==> src/rtl/param_bus_writer.sv <==
// Parses A5/SEL/DATA/CHK frames from the UART receiver and plays each accepted command onto the
// en/sel/data parameter bus as one timed load/hold/commit cycle. Define ACK_TX_EN for the ack byte port.
module param_bus_writer #(
  parameter logic [7:0] HDR_BYTE    = 8'hA5,
  parameter int         SETUP_CYC   = 4,
  parameter int         HOLD_CYC    = 2,
  parameter int         COMMIT_CYC  = 2,
  parameter int         TIMEOUT_CYC = 50000
) (
  input  logic       clk,
  input  logic       rst_n,
  input  logic       rx_valid,
  input  logic [7:0] rx_data,
  output logic       bus_en,
  output logic [2:0] bus_sel,
  output logic [7:0] bus_data,
  output logic       busy,
  output logic [7:0] err_cnt,
  output logic [7:0] drop_cnt
`ifdef ACK_TX_EN
  ,
  output logic       tx_valid,
  output logic [7:0] tx_data,
  input  logic       tx_ready
`endif
);

  localparam int TW = $clog2(TIMEOUT_CYC + 1);

  typedef enum logic [1:0] {P_HUNT, P_GOT_H, P_GOT_S, P_GOT_D} pstate_t;
  typedef enum logic [2:0] {B_IDLE, B_PRE, B_LOAD, B_HOLD, B_COMMIT} bstate_t;

  pstate_t       pstate_q, pstate_d;
  logic [7:0]    sel_q, sel_d, data_q, data_d;
  logic [TW-1:0] idle_q, idle_d;
  bstate_t       bstate_q, bstate_d;
  logic [7:0]    phase_q, phase_d;
  logic          pend_v_q, pend_v_d;
  logic [2:0]    pend_sel_q, pend_sel_d, cmd_sel_q, cmd_sel_d;
  logic [7:0]    pend_data_q, pend_data_d, cmd_data_q, cmd_data_d;
  logic          bus_en_q, bus_en_d;
  logic [2:0]    bus_sel_q, bus_sel_d;
  logic [7:0]    bus_data_q, bus_data_d;
  logic [7:0]    err_cnt_q, err_cnt_d, drop_cnt_q, drop_cnt_d;
  logic          frame_done, frame_ok, good_frame, bad_frame, consume, drop_frame;
  logic [1:0]    ack_lost;
  logic [8:0]    drop_sum;

  // Frame parser with inter-byte timeout
  always_comb begin
    pstate_d   = pstate_q;
    sel_d      = sel_q;
    data_d     = data_q;
    idle_d     = idle_q;
    frame_done = 1'b0;
    if (rx_valid) begin
      idle_d = '0;
      case (pstate_q)
        P_HUNT:  if (rx_data == HDR_BYTE) pstate_d = P_GOT_H;
        P_GOT_H: begin sel_d = rx_data;  pstate_d = P_GOT_S; end
        P_GOT_S: begin data_d = rx_data; pstate_d = P_GOT_D; end
        P_GOT_D: begin frame_done = 1'b1; pstate_d = P_HUNT; end
        default: pstate_d = P_HUNT;
      endcase
    end else if (pstate_q != P_HUNT) begin
      if (idle_q == TW'(TIMEOUT_CYC)) begin
        pstate_d = P_HUNT;
        idle_d   = '0;
      end else begin
        idle_d = idle_q + 1'b1;
      end
    end
    frame_ok   = (rx_data == (HDR_BYTE ^ sel_q ^ data_q)) && (sel_q[7:3] == 5'd0) &&
                 (sel_q[2:0] != 3'd0) && (sel_q[2:0] != 3'd7);
    good_frame = frame_done & frame_ok;
    bad_frame  = frame_done & ~frame_ok;
  end

  // Bus sequencer; outputs are decoded from the current state and registered
  always_comb begin
    bstate_d   = bstate_q;
    phase_d    = phase_q;
    consume    = 1'b0;
    cmd_sel_d  = cmd_sel_q;
    cmd_data_d = cmd_data_q;
    case (bstate_q)
      B_IDLE: begin
        phase_d = '0;
        if (pend_v_q) begin
          consume    = 1'b1;
          cmd_sel_d  = pend_sel_q;
          cmd_data_d = pend_data_q;
          bstate_d   = B_PRE;
        end
      end
      B_PRE: begin
        bstate_d = B_LOAD;
        phase_d  = '0;
      end
      B_LOAD: begin
        if (phase_q == 8'(SETUP_CYC - 1)) begin bstate_d = B_HOLD; phase_d = '0; end
        else phase_d = phase_q + 8'd1;
      end
      B_HOLD: begin
        if (phase_q == 8'(HOLD_CYC - 1)) begin bstate_d = B_COMMIT; phase_d = '0; end
        else phase_d = phase_q + 8'd1;
      end
      B_COMMIT: begin
        if (phase_q == 8'(COMMIT_CYC - 1)) begin bstate_d = B_IDLE; phase_d = '0; end
        else phase_d = phase_q + 8'd1;
      end
      default: bstate_d = B_IDLE;
    endcase

    bus_en_d   = 1'b1;
    bus_sel_d  = 3'd0;
    bus_data_d = 8'd0;
    case (bstate_q)
      B_PRE:  begin bus_sel_d = cmd_sel_q; bus_data_d = cmd_data_q; end
      B_LOAD: begin bus_en_d = 1'b0; bus_sel_d = cmd_sel_q; bus_data_d = cmd_data_q; end
      B_HOLD: begin bus_en_d = 1'b0; bus_data_d = cmd_data_q; end
      default: ;
    endcase
  end

  // Pending slot: a consume in the same cycle frees it for the arriving frame
  always_comb begin
    pend_v_d    = pend_v_q & ~consume;
    pend_sel_d  = pend_sel_q;
    pend_data_d = pend_data_q;
    drop_frame  = 1'b0;
    if (good_frame) begin
      if (pend_v_d) begin
        drop_frame = 1'b1;
      end else begin
        pend_v_d    = 1'b1;
        pend_sel_d  = sel_q[2:0];
        pend_data_d = data_q;
      end
    end
    err_cnt_d  = (bad_frame && err_cnt_q != 8'hFF) ? err_cnt_q + 8'd1 : err_cnt_q;
    drop_sum   = {1'b0, drop_cnt_q} + {8'd0, drop_frame} + {7'd0, ack_lost};
    drop_cnt_d = drop_sum[8] ? 8'hFF : drop_sum[7:0];
  end

  always_ff @(posedge clk or negedge rst_n) begin
    if (!rst_n) begin
      pstate_q    <= P_HUNT;
      sel_q       <= '0;
      data_q      <= '0;
      idle_q      <= '0;
      bstate_q    <= B_IDLE;
      phase_q     <= '0;
      pend_v_q    <= 1'b0;
      pend_sel_q  <= '0;
      pend_data_q <= '0;
      cmd_sel_q   <= '0;
      cmd_data_q  <= '0;
      bus_en_q    <= 1'b1;
      bus_sel_q   <= '0;
      bus_data_q  <= '0;
      err_cnt_q   <= '0;
      drop_cnt_q  <= '0;
    end else begin
      pstate_q    <= pstate_d;
      sel_q       <= sel_d;
      data_q      <= data_d;
      idle_q      <= idle_d;
      bstate_q    <= bstate_d;
      phase_q     <= phase_d;
      pend_v_q    <= pend_v_d;
      pend_sel_q  <= pend_sel_d;
      pend_data_q <= pend_data_d;
      cmd_sel_q   <= cmd_sel_d;
      cmd_data_q  <= cmd_data_d;
      bus_en_q    <= bus_en_d;
      bus_sel_q   <= bus_sel_d;
      bus_data_q  <= bus_data_d;
      err_cnt_q   <= err_cnt_d;
      drop_cnt_q  <= drop_cnt_d;
    end
  end

`ifdef ACK_TX_EN
  logic       tx_valid_q, tx_valid_d;
  logic [7:0] tx_data_q, tx_data_d;
  logic       commit_done;

  // A commit ack wins over a simultaneous reject ack; whatever does not fit is counted as dropped
  always_comb begin
    commit_done = (bstate_q == B_COMMIT) && (phase_q == 8'(COMMIT_CYC - 1));
    tx_valid_d  = tx_valid_q & ~tx_ready;
    tx_data_d   = tx_data_q;
    ack_lost    = {1'b0, commit_done} + {1'b0, bad_frame};
    if ((commit_done | bad_frame) && !tx_valid_d) begin
      tx_valid_d = 1'b1;
      tx_data_d  = commit_done ? 8'h5A : 8'hEE;
      ack_lost   = ack_lost - 2'd1;
    end
  end

  always_ff @(posedge clk or negedge rst_n) begin
    if (!rst_n) begin
      tx_valid_q <= 1'b0;
      tx_data_q  <= '0;
    end else begin
      tx_valid_q <= tx_valid_d;
      tx_data_q  <= tx_data_d;
    end
  end

  assign tx_valid = tx_valid_q;
  assign tx_data  = tx_data_q;
`else
  assign ack_lost = 2'd0;
`endif

  assign bus_en   = bus_en_q;
  assign bus_sel  = bus_sel_q;
  assign bus_data = bus_data_q;
  assign busy     = (bstate_q != B_IDLE) | pend_v_q;
  assign err_cnt  = err_cnt_q;
  assign drop_cnt = drop_cnt_q;

endmodule
==> config.mk <==
export PLATFORM = asap7
export DESIGN_NAME = param_bus_writer
export DESIGN_NICKNAME = d
export VERILOG_FILES = /design/src/rtl/param_bus_writer.sv
export SDC_FILE = /design/constraint.sdc
export NUM_CORES = 1
export LEC_CHECK = 0
export ABC_AREA = 1
export BUFFER_PORTS_ARGS = -buffer_cell BUFx4_ASAP7_75t_R
export CAP_MARGIN = 20
export CORE_MARGIN = 1
export CORE_UTILIZATION = 30
export CORNER = BC
export DETAILED_ROUTE_END_ITERATION = 6
export HOLD_SLACK_MARGIN = 8.0
export SETUP_SLACK_MARGIN = 2.0
export SYNTH_ARGS = -nofsm -noshare
export SYNTH_HDL_FRONTEND = slang
export SYNTH_SLANG_ARGS = --single-unit
==> constraint.sdc <==
# times in ps, capacitances in fF
create_clock -name clk -period 270 [get_ports clk]
set_input_delay 54 -clock clk [delete_from_list [all_inputs] [get_ports clk]]
set_output_delay 54 -clock clk [all_outputs]
set_load 3 [all_outputs]
After elaboration in Yosys (flattened, before gate mapping)
Cells that the tools add are included.

operators by class
  mux-type cells = 27
  reductions and logical operators = 24
  eq/ne operators = 19
  $add $sub $neg = 4
  bitwise operators = 9

operator list
  cell                                                                   number
  16-bit 2-to-1 mux                                                      3
  8-bit 2-to-1 mux                                                       4
  8-bit case mux with 3 select lines                                     1
  16-bit by 1-bit adder with 16-bit output, second input constant        1
  8-bit by 1-bit adder with 8-bit output, second input constant          2
  16-bit equality test, second input constant                            1
  3-bit 2-to-1 mux                                                       5
  3-bit case mux with 5 select lines                                     1
  8-bit by 1-bit adder with 9-bit output                                 1
  3-bit nonzero test                                                     3
  8-bit by 1-bit equality test with 1-bit output, second input constant  1
  8-bit by 2-bit equality test with 1-bit output, second input constant  1
  8-bit equality test                                                    1
  8-bit equality test, second input constant                             1
  1-bit 2-to-1 mux                                                       8
  2-bit 2-to-1 mux                                                       4
  2-bit != test, second input constant                                   4
  8-bit != test, second input constant                                   1
  2-bit case mux with 4 select lines                                     1
  2-bit AND reduction                                                    4
  2-bit OR reduction                                                     4
  8-bit bitwise XOR                                                      1
  3-bit by 2-bit equality test with 1-bit output, second input constant  2
  3-bit != test, second input constant                                   2
  other kinds (16)                                                       26

storage, ports and cells
  word-level logic and storage cells = 99
  output and inout port bits = 29
  flip-flop bits (word level) = 96

Logic depth before layout (Yosys ltp)
Gate-level depths: netlist of run 1.

  word-level depth = 10
  depth in mapped cells = 11
  gate-level depth less buffers = 11

Worst setup path after synthesis of run 1
No wires, ideal clock.

  path kind = reg2reg
  from = reg bstate_q[0]
  to = reg phase_q[7]
  library setup time = 14.8 ps
  path buffers = 0
  arrival time = 198.6 ps
  setup slack = 56.6 ps
  stages on the path, launching flop included = 10
  cells stage by stage = DFFASRHQNx1 > AND2x2 > NOR2x1 > INVx1 > AND3x4 > AND3x4 > NAND2x2 > NOR2x1 > XOR2x2 > NOR2x2

between the ends
  longest elaborated chain between the ends = 3
  elaborated cells between the ends (all ways) = 9
  those cells by class = 4 x eq/ne; 1 x mux; 4 x reduce/logical

RTL lines
  what                                                                          line  RTL
  start: declaration                                                            36    bstate_t bstate_q, bstate_d;
  start signal: assignment                                                      169   bstate_q <= bstate_d;
  3-bit by 2-bit equality test with 1-bit output, or another cell as far along  86    case (bstate_q)
  2-bit OR reduction (no line)                                                  -
  8-bit case mux with 3 select lines or 3-bit nonzero test (tied branches)      -
  end signal: assignment                                                        170   phase_q <= phase_d;
  end: declaration                                                              37    logic [7:0] phase_q, phase_d;

Parallel ways exist; a longest one is shown, timed or not.
A chain may end at the register's enable or synchronous reset.

Final worst setup path of run 1
  from = reg bstate_q[2]
  to = out busy

between the ends
  longest elaborated chain between the ends = 2

RTL lines
  what                line  RTL
  3-bit nonzero test  221   assign busy = (bstate_q != B_IDLE) | pend_v_q;
  1-bit OR            221
  end: declaration    17    output logic busy,

Every way passes these cells.

==> results of run 1 <==
-- worst max-delay path, stage by stage (launching register included) --
cell and delay, ps:
DFFASRHQNx1 62, NAND2x2 23, NOR2x1 21, NAND2x1 20
BUFx4 24
-- placed cells by master, fill, tap and decap left out, types with 5 or more instances in the layout --
cell          n
DFFASRHQNx1  96
TIEHIx1      96
INVx1        80
NOR2x1       71
NAND2x1      60
BUFx4        48
AO21x1       43
AND3x1       26
AND2x2       24
XOR2x2       24
OAI21x1      23
OA21x2       21
NAND2x2       9
NAND3x1       8
INVx2         6
NOR3x1        6
BUFx3         6
AND4x1        5
AOI21x1       5
-- registers in the layout (all words and copies together), names as in the netlist --
name         count
idle_q          16
bus_data         8
cmd_data_q       8
data_q           8
drop_cnt         8
err_cnt          8
pend_data_q      8
phase_q          8
sel_q            8
bstate_q         3
bus_sel          3
cmd_sel_q        3
pend_sel_q       3
pstate_q         2
bus_en           1
pend_v_q         1
-- Yosys cell counts (all sizes together) --
master	count
DFFASRHQN	96
AO21	43
OAI21	23
AND3	29
OAI22	1
OA211	4
NOR3	6
AND5	1
OR2	2
NAND3	9
AND2	24
OA21	21
OR4	4
INV	87
AOI21	5
AND4	5
TIEHI	1
NOR2	75
XOR2	26
OR3	2
AOI211	1
OR5	1
BUF	15
XNOR2	2
NAND2	69
-- area by class of cell --
type / count / area, µm² / area share (%)
repair buffers: 47 / 4.797 / 5.212
tie cells: 96 / 4.199 / 4.563
clock inverters: 6 / 1.327 / 1.442
inverters: 87 / 3.922 / 4.262
multi-input cells: 353 / 36.80 / 39.99
clock buffers: 10 / 1.152 / 1.252
well taps: 118 / 3.441 / 3.739
flip-flops and latches: 96 / 36.39 / 39.54
-- where the power goes --
part           switching, mW  internal [mW]  total [mW]  leakage (nW)
registers              0.130          0.609       0.739          11.1
clock network          0.213          0.127       0.340          1.47
logic                  0.507          0.462       0.969          35.0
total                  0.850           1.20        2.05          47.5
-- per-layer routing --
metal / wire length (µm) / vias to the layer above / global-route usage (%)
M6: 0 / 0 / 0
M5: 36 / 0 / 1.434
M7: 0 / - / 0
M4: 64 / 33 / 1.614
M2: 520 / 2612 / 10.99
M1: - / 1907 / -
M3: 613 / 116 / 9.368
-- cell families after synthesis --
kind of cell	after synthesis	synth area share [%]
buf+inv	102	6.826
xor+xnor	28	5.750
compound gates	98	12.67
other cells	1	0.05565
simple gates	227	28.40
flops	96	46.30
-- worst paths after layout --
check / end / slack (ps) / cells past startpoint
max reg2reg: drop_cnt[5] / 30 / 10
min: bus_data[7] / 10 / 1
max in group asynchronous: idle_q[1] / 182 / 2
min in group clk: sel_q[6] / 21 / 2
min reg2reg: cmd_sel_q[0] / 37 / 1
max: busy / 15 / 4
-- per-stage QoR --
| step | instances | power, mW | cell area, µm² |
|---|---|---|---|
| after global routing | 813 | 2.131 | 92.03 |
| after floorplan | 647 | 1.583 | 82.76 |
| after CTS | 813 | 2.066 | 92.03 |
| after detailed placement | 797 | 1.731 | 89.55 |
| after global placement | 797 | 1.727 | 89.55 |
| final | 813 | 2.048 | 92.03 |
==> run metrics, run 1 <==
RR Startpoint bstate_q[1]; nets@finish 701; post-synthesis cell type count 37; fin worst setup slack 14.97 ps; crit-path max FO 5; vias in the first global route 4318; worst-skew pair later-pin latency 51 ps; clock tree from TritonCTS built; CP startpoint bstate_q[2]; Pleak 47.53 nW; Peak VDD IR 8765 µV; YS warnings 1; Clk pin slew, worst setup/hold paths 25 ps; GRT Total Usage 4.768%; gpl congestion 0.5256; total number of vias 4668; synth-to-layout area growth 17.08%; DR pass1 iterations 2; initial core utilization 30.56%; Bufs on Longest Clock Path 2; Fillers 1236; Pwr Density 22250 mW/mm²; die height 18.19 µm; H-tree depth 3; Post-DP HPWL 947.8 µm; pins over their slew limit 0; Final Setup Violations 0; Core Util, Final 35.78%; Avg Cell Area, Syn 0.1424 µm²; first-pass GRT wire length 2046 µm; Die X 18.19 µm; Vias/cell 5.742; #FFs+latches synth 96; final hold violation count 0; outcome complete, no violations; Hold WS 9.979 ps; Worst Tran Pin Value 142.9 ps; Tmin final 255.0 ps; WP data arrival 201 ps; Rel. slew slack 55.35%; dpl ws 32.28 ps; setup bufs post-CTS 0; Rows 59; gr ovfl total 0; routed wire length 1234 µm; cts bufs inserted 9; Hold/Removal Path Class in2async; core area 257.2 µm²; largest net degree at the start of global routing 60; WL/cell 1.518 µm; clk root buf BUFx4; synth top area cells DFFASRHQNx1, NOR2x1, NAND2x1, XOR2x2, AO21x1; hold-fix buffers at CTS 0; leading area contributor after synthesis DFFASRHQNx1; setup TNS 0 ps; Post-Syn Area 78.60 µm²; IO Port Bufs 39; Gate Count Post-Synth 552; number of DRC markers in iteration 0 101; post-CTS sizing 0; FMAX 3921 MHz; post-synth top area share 46.30%; drt drc 0; CP required 216 ps; Die ar. 330.7 µm²; worst setup path class reg2out; Clock Skew 4.671 ps; CP Capture Type output port; startpoint types flop; crit share post-route 94.46%; RSZ-0062 raised after global routing no; CTS Sinks 96; maxcap violations 0; share of post-route cells with drive strength above 1 23.74%; # diodes 0; I/O pins 40; post-synthesis sequential area ratio 46.30%; ANT nets after route 0
(Power assumes the default switching activity.)
==> inputs of run 2 (changes only) <==
--- a/config.mk
+++ b/config.mk
@@ -5,14 +5,13 @@
 export SDC_FILE = /design/constraint.sdc
 export NUM_CORES = 1
 export LEC_CHECK = 0
-export ABC_AREA = 1
 export BUFFER_PORTS_ARGS = -buffer_cell BUFx4_ASAP7_75t_R
 export CAP_MARGIN = 20
 export CORE_MARGIN = 1
 export CORE_UTILIZATION = 30
 export CORNER = BC
 export DETAILED_ROUTE_END_ITERATION = 6
-export HOLD_SLACK_MARGIN = 8.0
+export HOLD_SLACK_MARGIN = 6.0
 export SETUP_SLACK_MARGIN = 2.0
 export SYNTH_ARGS = -nofsm -noshare
 export SYNTH_HDL_FRONTEND = slang
==> run metrics, run 2 <==
outcome complete, no violations; setup bufs post-CTS 0 (unchanged); Sw Ratio 38.17% (-3.3 points); fin area 85.21 µm² (-7.4%); WP data arrival 291 ps (+90 ps); vias in the first global route 4177 (-3.3%); Avg Cell Area, Syn 0.1526 µm² (+7.2%); gr ovfl total 0 (unchanged); total number of vias 4442 (-4.8%); CP required 318 ps (+102 ps); routed wire length 1233 µm (about the same); placed cell count 707 (-11%); #FFs+latches synth 96 (unchanged); fin worst setup slack 27.12 ps (+12.15 ps); synth top area cells DFFASRHQNx1, XNOR2x2, NOR2x1, AOI21x1, INVx1; Peak VDD IR 4014 µV (-54%); gpl congestion 0.5354 (+1.9%); ANT nets after route 0 (unchanged); post-synth top area share 51.18% (+4.9 points); cell with the most instances after synthesis DFFASRHQNx1; nets@finish 617 (-12%); Post-Syn Area 71.11 µm² (-9.5%); Gate Count Post-Synth 466 (-16%); Pleak 44.42 nW (-6.5%); RSZ-0062 raised after global routing no; clock tree from TritonCTS built; leading register cell type out of synthesis DFFASRHQNx1; combinational fraction of design power 34.4% (-13 points); Post-DP HPWL 934.2 µm (-1.4%); Core Util, Final 36.75% (+0.97 points); GRT Total Usage 5.140% (+0.37 points); clk root buf BUFx4; Clock Skew 5.383 ps (+0.7119 ps); Top reg by flops idle_q; Clock Power Share 23.8% (+7.2 points); cts bufs inserted 9 (unchanged); dpl ws 11.95 ps (-20.32 ps); Vias/cell 6.144 (+7.0%); Clk pin slew, worst setup/hold paths 26 ps (about the same); CP Capture Type flop; first-pass GRT wire length 2021 µm (-1.2%); core area 231.9 µm² (-9.8%); Post-DP Area 82.20 µm² (-8.2%); drt drc 0 (unchanged); post-CTS sizing 0 (unchanged); Reg power frac 41.9% (+5.8 points); FMAX 4117 MHz (+5.0%); Rel. slew slack 64.05% (+8.7 points); Worst Tran Pin Value 115.0 ps (-27.83 ps); Post-synth ARST share 100.0% (unchanged); number of DRC markers in iteration 0 62 (-39%); fin cells 723 (-11%); setup TNS 0 ps (unchanged); RR Startpoint data_q[1]; Bufs on Longest Clock Path 2 (unchanged); Final Setup Violations 0 (unchanged); maxcap violations 0 (unchanged); startpoint types flop; synth-to-layout area growth 19.83%; # diodes 0 (unchanged); commonest non-fill, non-tap cells in the layout DFFASRHQNx1, TIEHIx1, INVx1; Hold/Removal Path Class in2async; share of post-route cells with drive strength above 1 25.20% (+1.5 points); YS warnings 1 (unchanged); initial core utilization 30.67% (+0.11 points); DR pass1 iterations 2 (unchanged); Pwr Total 1.427 mW (-30%); I/O pins 40 (unchanged); IO Port Bufs 39 (unchanged); WL/cell 1.705 µm (+12%); Rows 56 (-5.1%); net switching power 544.6 µW (-36%); leading area contributor after synthesis DFFASRHQNx1; worst setup path class reg2reg; crit share post-route 89.96% (-4.5 points); crit-path max FO 10 (+5); hold-fix buffers at CTS 0 (unchanged); Hold WS 10.90 ps (+0.9227 ps); pins over their slew limit 0 (unchanged); largest net degree at the start of global routing 44 (-27%); Pwr Density 16750 mW/mm² (-25%); die height 17.40 µm (-4.3%); final hold violation count 0 (unchanged); H-tree depth 3 (unchanged); worst-skew pair later-pin latency 53 ps (+2 ps); Tmin final 242.9 ps (-12.15 ps); Post-synth top cells DFFASRHQNx1, INVx1, NOR2x1; Internal Pwr Total 882.2 µW (-26%); post-synthesis sequential area ratio 51.18% (+4.9 points); post-synthesis cell type count 31 (-16%); CTS Sinks 96 (unchanged); max reg flops 16 (unchanged); CP startpoint data_q[1]; Die X 17.40 µm (-4.3%); Die ar. 302.6 µm² (-8.5%)
==> run 2: cell families after synthesis <==
family | Yosys count | share of synthesized area (%)
compound gates | 81 | 12.55
xor+xnor | 31 | 6.992
buf+inv | 75 | 5.495
flops | 96 | 51.18
other cells | 1 | 0.06151
simple gates | 182 | 23.72
==> run 2: layout make-up <==
class                           count  area [µm²]
Tap cell                          112       3.266
Tie cell                           96       4.199
Clock inverter                      7       2.085
Timing Repair Buffer               50       5.001
Fill cell                        1073       146.7
Multi-Input combinational cell    294       30.76
Clock buffer                        9      0.9185
Sequential cell                    96       36.39
Inverter                           59       2.581
==> run 2: power by group through the flow <==
stage	clock, mW	sequential [mW]	combinational (mW)
after floorplan	0	0.602	0.402
after global placement	0	0.611	0.484
after detailed placement	0	0.612	0.489
after CTS	0.345	0.598	0.491
after global routing	0.360	0.604	0.510
final	0.339	0.597	0.490
==> run 2: worst paths after layout <==
kind / to / slack (ps) / cells after the start
min in group clk: data_q[1] / 20 / 2
min: idle_q[2] / 11 / 1
max reg2reg: pend_data_q[5] / 27 / 7
min reg2reg: err_cnt[7] / 40 / 1
max in group asynchronous: cmd_data_q[0] / 184 / 2
max: pend_data_q[5] / 27 / 7
==> run 2: critical path, cell delays in order, from the launching register on <==
cell         delay, ps
DFFASRHQNx1         57
XNOR2x2             26
XNOR2x2             25
OR3x1               25
OR4x1               42
BUFx3               25
NOR3x2              24
AOI21x1             11
==> run 2: layer usage <==
metal,GRT usage (%),up-vias,routed length (µm)
M1,-,1723,-
M4,1.583,35,75
M2,11.60,2541,490
M6,0,0,0
M7,0,-,0
M3,10.38,143,634
M5,1.570,0,34
==> inputs of run 3 (changes only) <==
==> config.mk (replaced) <==
export PLATFORM = asap7
export DESIGN_NAME = param_bus_writer
export DESIGN_NICKNAME = d
export VERILOG_FILES = /design/src/rtl/param_bus_writer.sv
export SDC_FILE = /design/constraint.sdc
export NUM_CORES = 1
export LEC_CHECK = 0
export CAP_MARGIN = 20
export CORE_MARGIN = 1
export CORE_UTILIZATION = 30
export CORNER = BC
export DETAILED_ROUTE_END_ITERATION = 6
export DONT_BUFFER_PORTS = 1
export HOLD_SLACK_MARGIN = 6.0
export SETUP_SLACK_MARGIN = 30.0
export SYNTH_ARGS = -nofsm -noshare
export SYNTH_HDL_FRONTEND = slang
export SYNTH_SLANG_ARGS = --single-unit
==> run metrics, run 3 (same netlist as run 2, synthesis figures left out) <==
Internal Pwr Total 872.4 µW (-1.1%); setup TNS 0 ps (unchanged); first-pass GRT wire length 2052 µm (+1.5%); nets@finish 590 (-4.4%); initial core utilization 30.67% (unchanged); net switching power 539.7 µW (-0.89%); core area 231.9 µm² (unchanged); worst setup path class reg2reg; fin cells 696 (-3.7%); RSZ-0062 raised after global routing no; WP data arrival 277 ps (-14 ps); dpl ws 26.57 ps (+14.62 ps); crit share post-route 88.16% (-1.8 points); Pleak 40.49 nW (-8.8%); RR Startpoint data_q[1]; I/O pins 40 (unchanged); Tmin final 238.0 ps (-4.854 ps); max reg flops 16 (unchanged); Bufs on Longest Clock Path 2 (unchanged); gpl congestion 0.5463 (+2.0%); fin area 82.20 µm² (-3.5%); H-tree depth 3 (unchanged); Top reg by flops idle_q; Sw Ratio 38.22% (+0.053 points); GRT Total Usage 5.213% (+0.073 points); Fillers 1076 (+0.28%); CP required 309 ps (-9 ps); synth-to-layout area growth 15.60%; Clock Skew 4.532 ps (-0.8511 ps); Worst Tran Pin Value 204.4 ps (+89.39 ps); Die ar. 302.6 µm² (unchanged); pins over their slew limit 0 (unchanged); final hold violation count 0 (unchanged); clk root buf BUFx4; maxcap violations 0 (unchanged); CTS Sinks 96 (unchanged); worst reg2reg endpoint err_cnt[4]; Die X 17.40 µm (unchanged); Rows 56 (unchanged); drt drc 0 (unchanged); number of DRC markers in iteration 0 101 (+63%); CP Capture Type flop; WL/cell 1.797 µm (+5.4%); Hold/Removal Path Class in2async; outcome complete, no violations; Peak VDD IR 4070 µV (+1.4%); share of post-route cells with drive strength above 1 22.09% (-3.1 points); Post-DP HPWL 916 µm (-1.9%); largest net degree at the start of global routing 97 (+120%); fin worst setup slack 31.97 ps (+4.854 ps); ANT nets after route 0 (unchanged); clock tree from TritonCTS built; die height 17.40 µm (unchanged); Vias/cell 6.290 (+2.4%); Final Setup Violations 0 (unchanged); Hold WS 12.49 ps (+1.586 ps); cts bufs inserted 9 (unchanged); Clock Power Share 23.8% (about the same); gr ovfl total 0 (unchanged); commonest non-fill, non-tap cells in the layout DFFASRHQNx1, TIEHIx1, INVx1; total number of vias 4378 (-1.4%); Worst R2R Path Depth 6 (-1); Reg power frac 42.2% (+0.3 points); worst-skew pair later-pin latency 51 ps (about the same); Post-DP Area 77.90 µm² (-5.2%); routed wire length 1251 µm (+1.5%); IO Port Bufs 0 (-100%); Pwr Density 17180 mW/mm² (+2.6%); crit-path max FO 9 (-1); reg-to-reg slack, setup 32 ps (+5 ps); vias in the first global route 4140 (-0.89%); Rel. slew slack 36.11% (-28 points); startpoint types flop; FMAX 4201 MHz (+2.0%); Clk pin slew, worst setup/hold paths 25 ps (about the same); DR pass1 iterations 4 (+2); combinational fraction of design power 34.0% (-0.4 points); placed cell count 665 (-5.9%); # diodes 0 (unchanged)
-- run 3: changes by cell type in the layout (fill, tap and decap cells not counted) --
cell	delta
BUFx2	+9
BUFx3	+3
BUFx4	-39
BUFx6f	-1
BUFx8	+1
OR4x1	-1
OR4x2	+1
OR5x1	-1
OR5x2	+1
-- run 3: layout make-up --
class	count	area [µm²]	share of cell area (%)
timing repair buffer	23	1.968	2.394
sequential	96	36.39	44.27
clock buffer	9	0.9185	1.117
tie	96	4.199	5.108
clock inverter	7	2.085	2.536
inverter	59	2.581	3.139
multi-input combinational	294	30.79	37.46
tap	112	3.266	3.973
-- run 3: worst max path at each step --
stage | start | to | slack, ps
after global placement | rx_data[4] | err_cnt[4] | 29
after detailed placement | data_q[1] | err_cnt[4] | 27
after floorplan | bstate_q[0] | drop_cnt[5] | 39
after CTS | sel_q[7] | pend_data_q[0] | 31
after global routing | data_q[1] | err_cnt[4] | 30
final | data_q[1] | err_cnt[4] | 32
-- run 3: worst max-delay path, stage by stage (launching register included) --
cell and delay (ps):
DFFASRHQNx1 53, XNOR2x2 25, XNOR2x2 25, OR3x1 26, OR4x2 45, NAND2x1 23, XNOR2x2 24
-- run 3: repair_timing --
action | in CTS | in global routing
pin swaps | 0 | 0
hold buffers | 9 | 1
endpoints found under the setup margin | 4 | 14
endpoints found under the hold margin | 111 | 1
setup buffers | 0 | 5
-- run 3: power by group through the flow --
stage	combinational (mW)	sequential [mW]	clock, mW
2_1_floorplan	0.402	0.602	0
3_3_place_gp	0.436	0.611	0
3_5_place_dp	0.439	0.612	0
4_1_cts	0.456	0.599	0.344
5_1_grt	0.499	0.603	0.358
6_report	0.481	0.596	0.336
-- run 3: metal layers --
| metal | up-vias | wire length (µm) | track usage (%) | part of all wire (%) |
|---|---|---|---|---|
| M7 | - | 0 | 0 | 0 |
| M6 | 0 | 0 | 0 | 0 |
| M5 | 0 | 30 | 1.369 | 2.4 |
| M4 | 37 | 88 | 1.842 | 7.0 |
| M3 | 186 | 649 | 10.82 | 52 |
| M2 | 2486 | 483 | 11.40 | 39 |
| M1 | 1669 | - | - | - |
-- run 3: through the flow --
| step | power, mW | utilization [%] |
|---|---|---|
| 2_1_floorplan | 1.003 | - |
| 3_3_place_gp | 1.047 | 33.60 |
| 3_5_place_dp | 1.051 | 33.60 |
| 4_1_cts | 1.399 | 35.22 |
| 5_1_grt | 1.461 | 35.45 |
| 6_report | 1.412 | 35.45 |
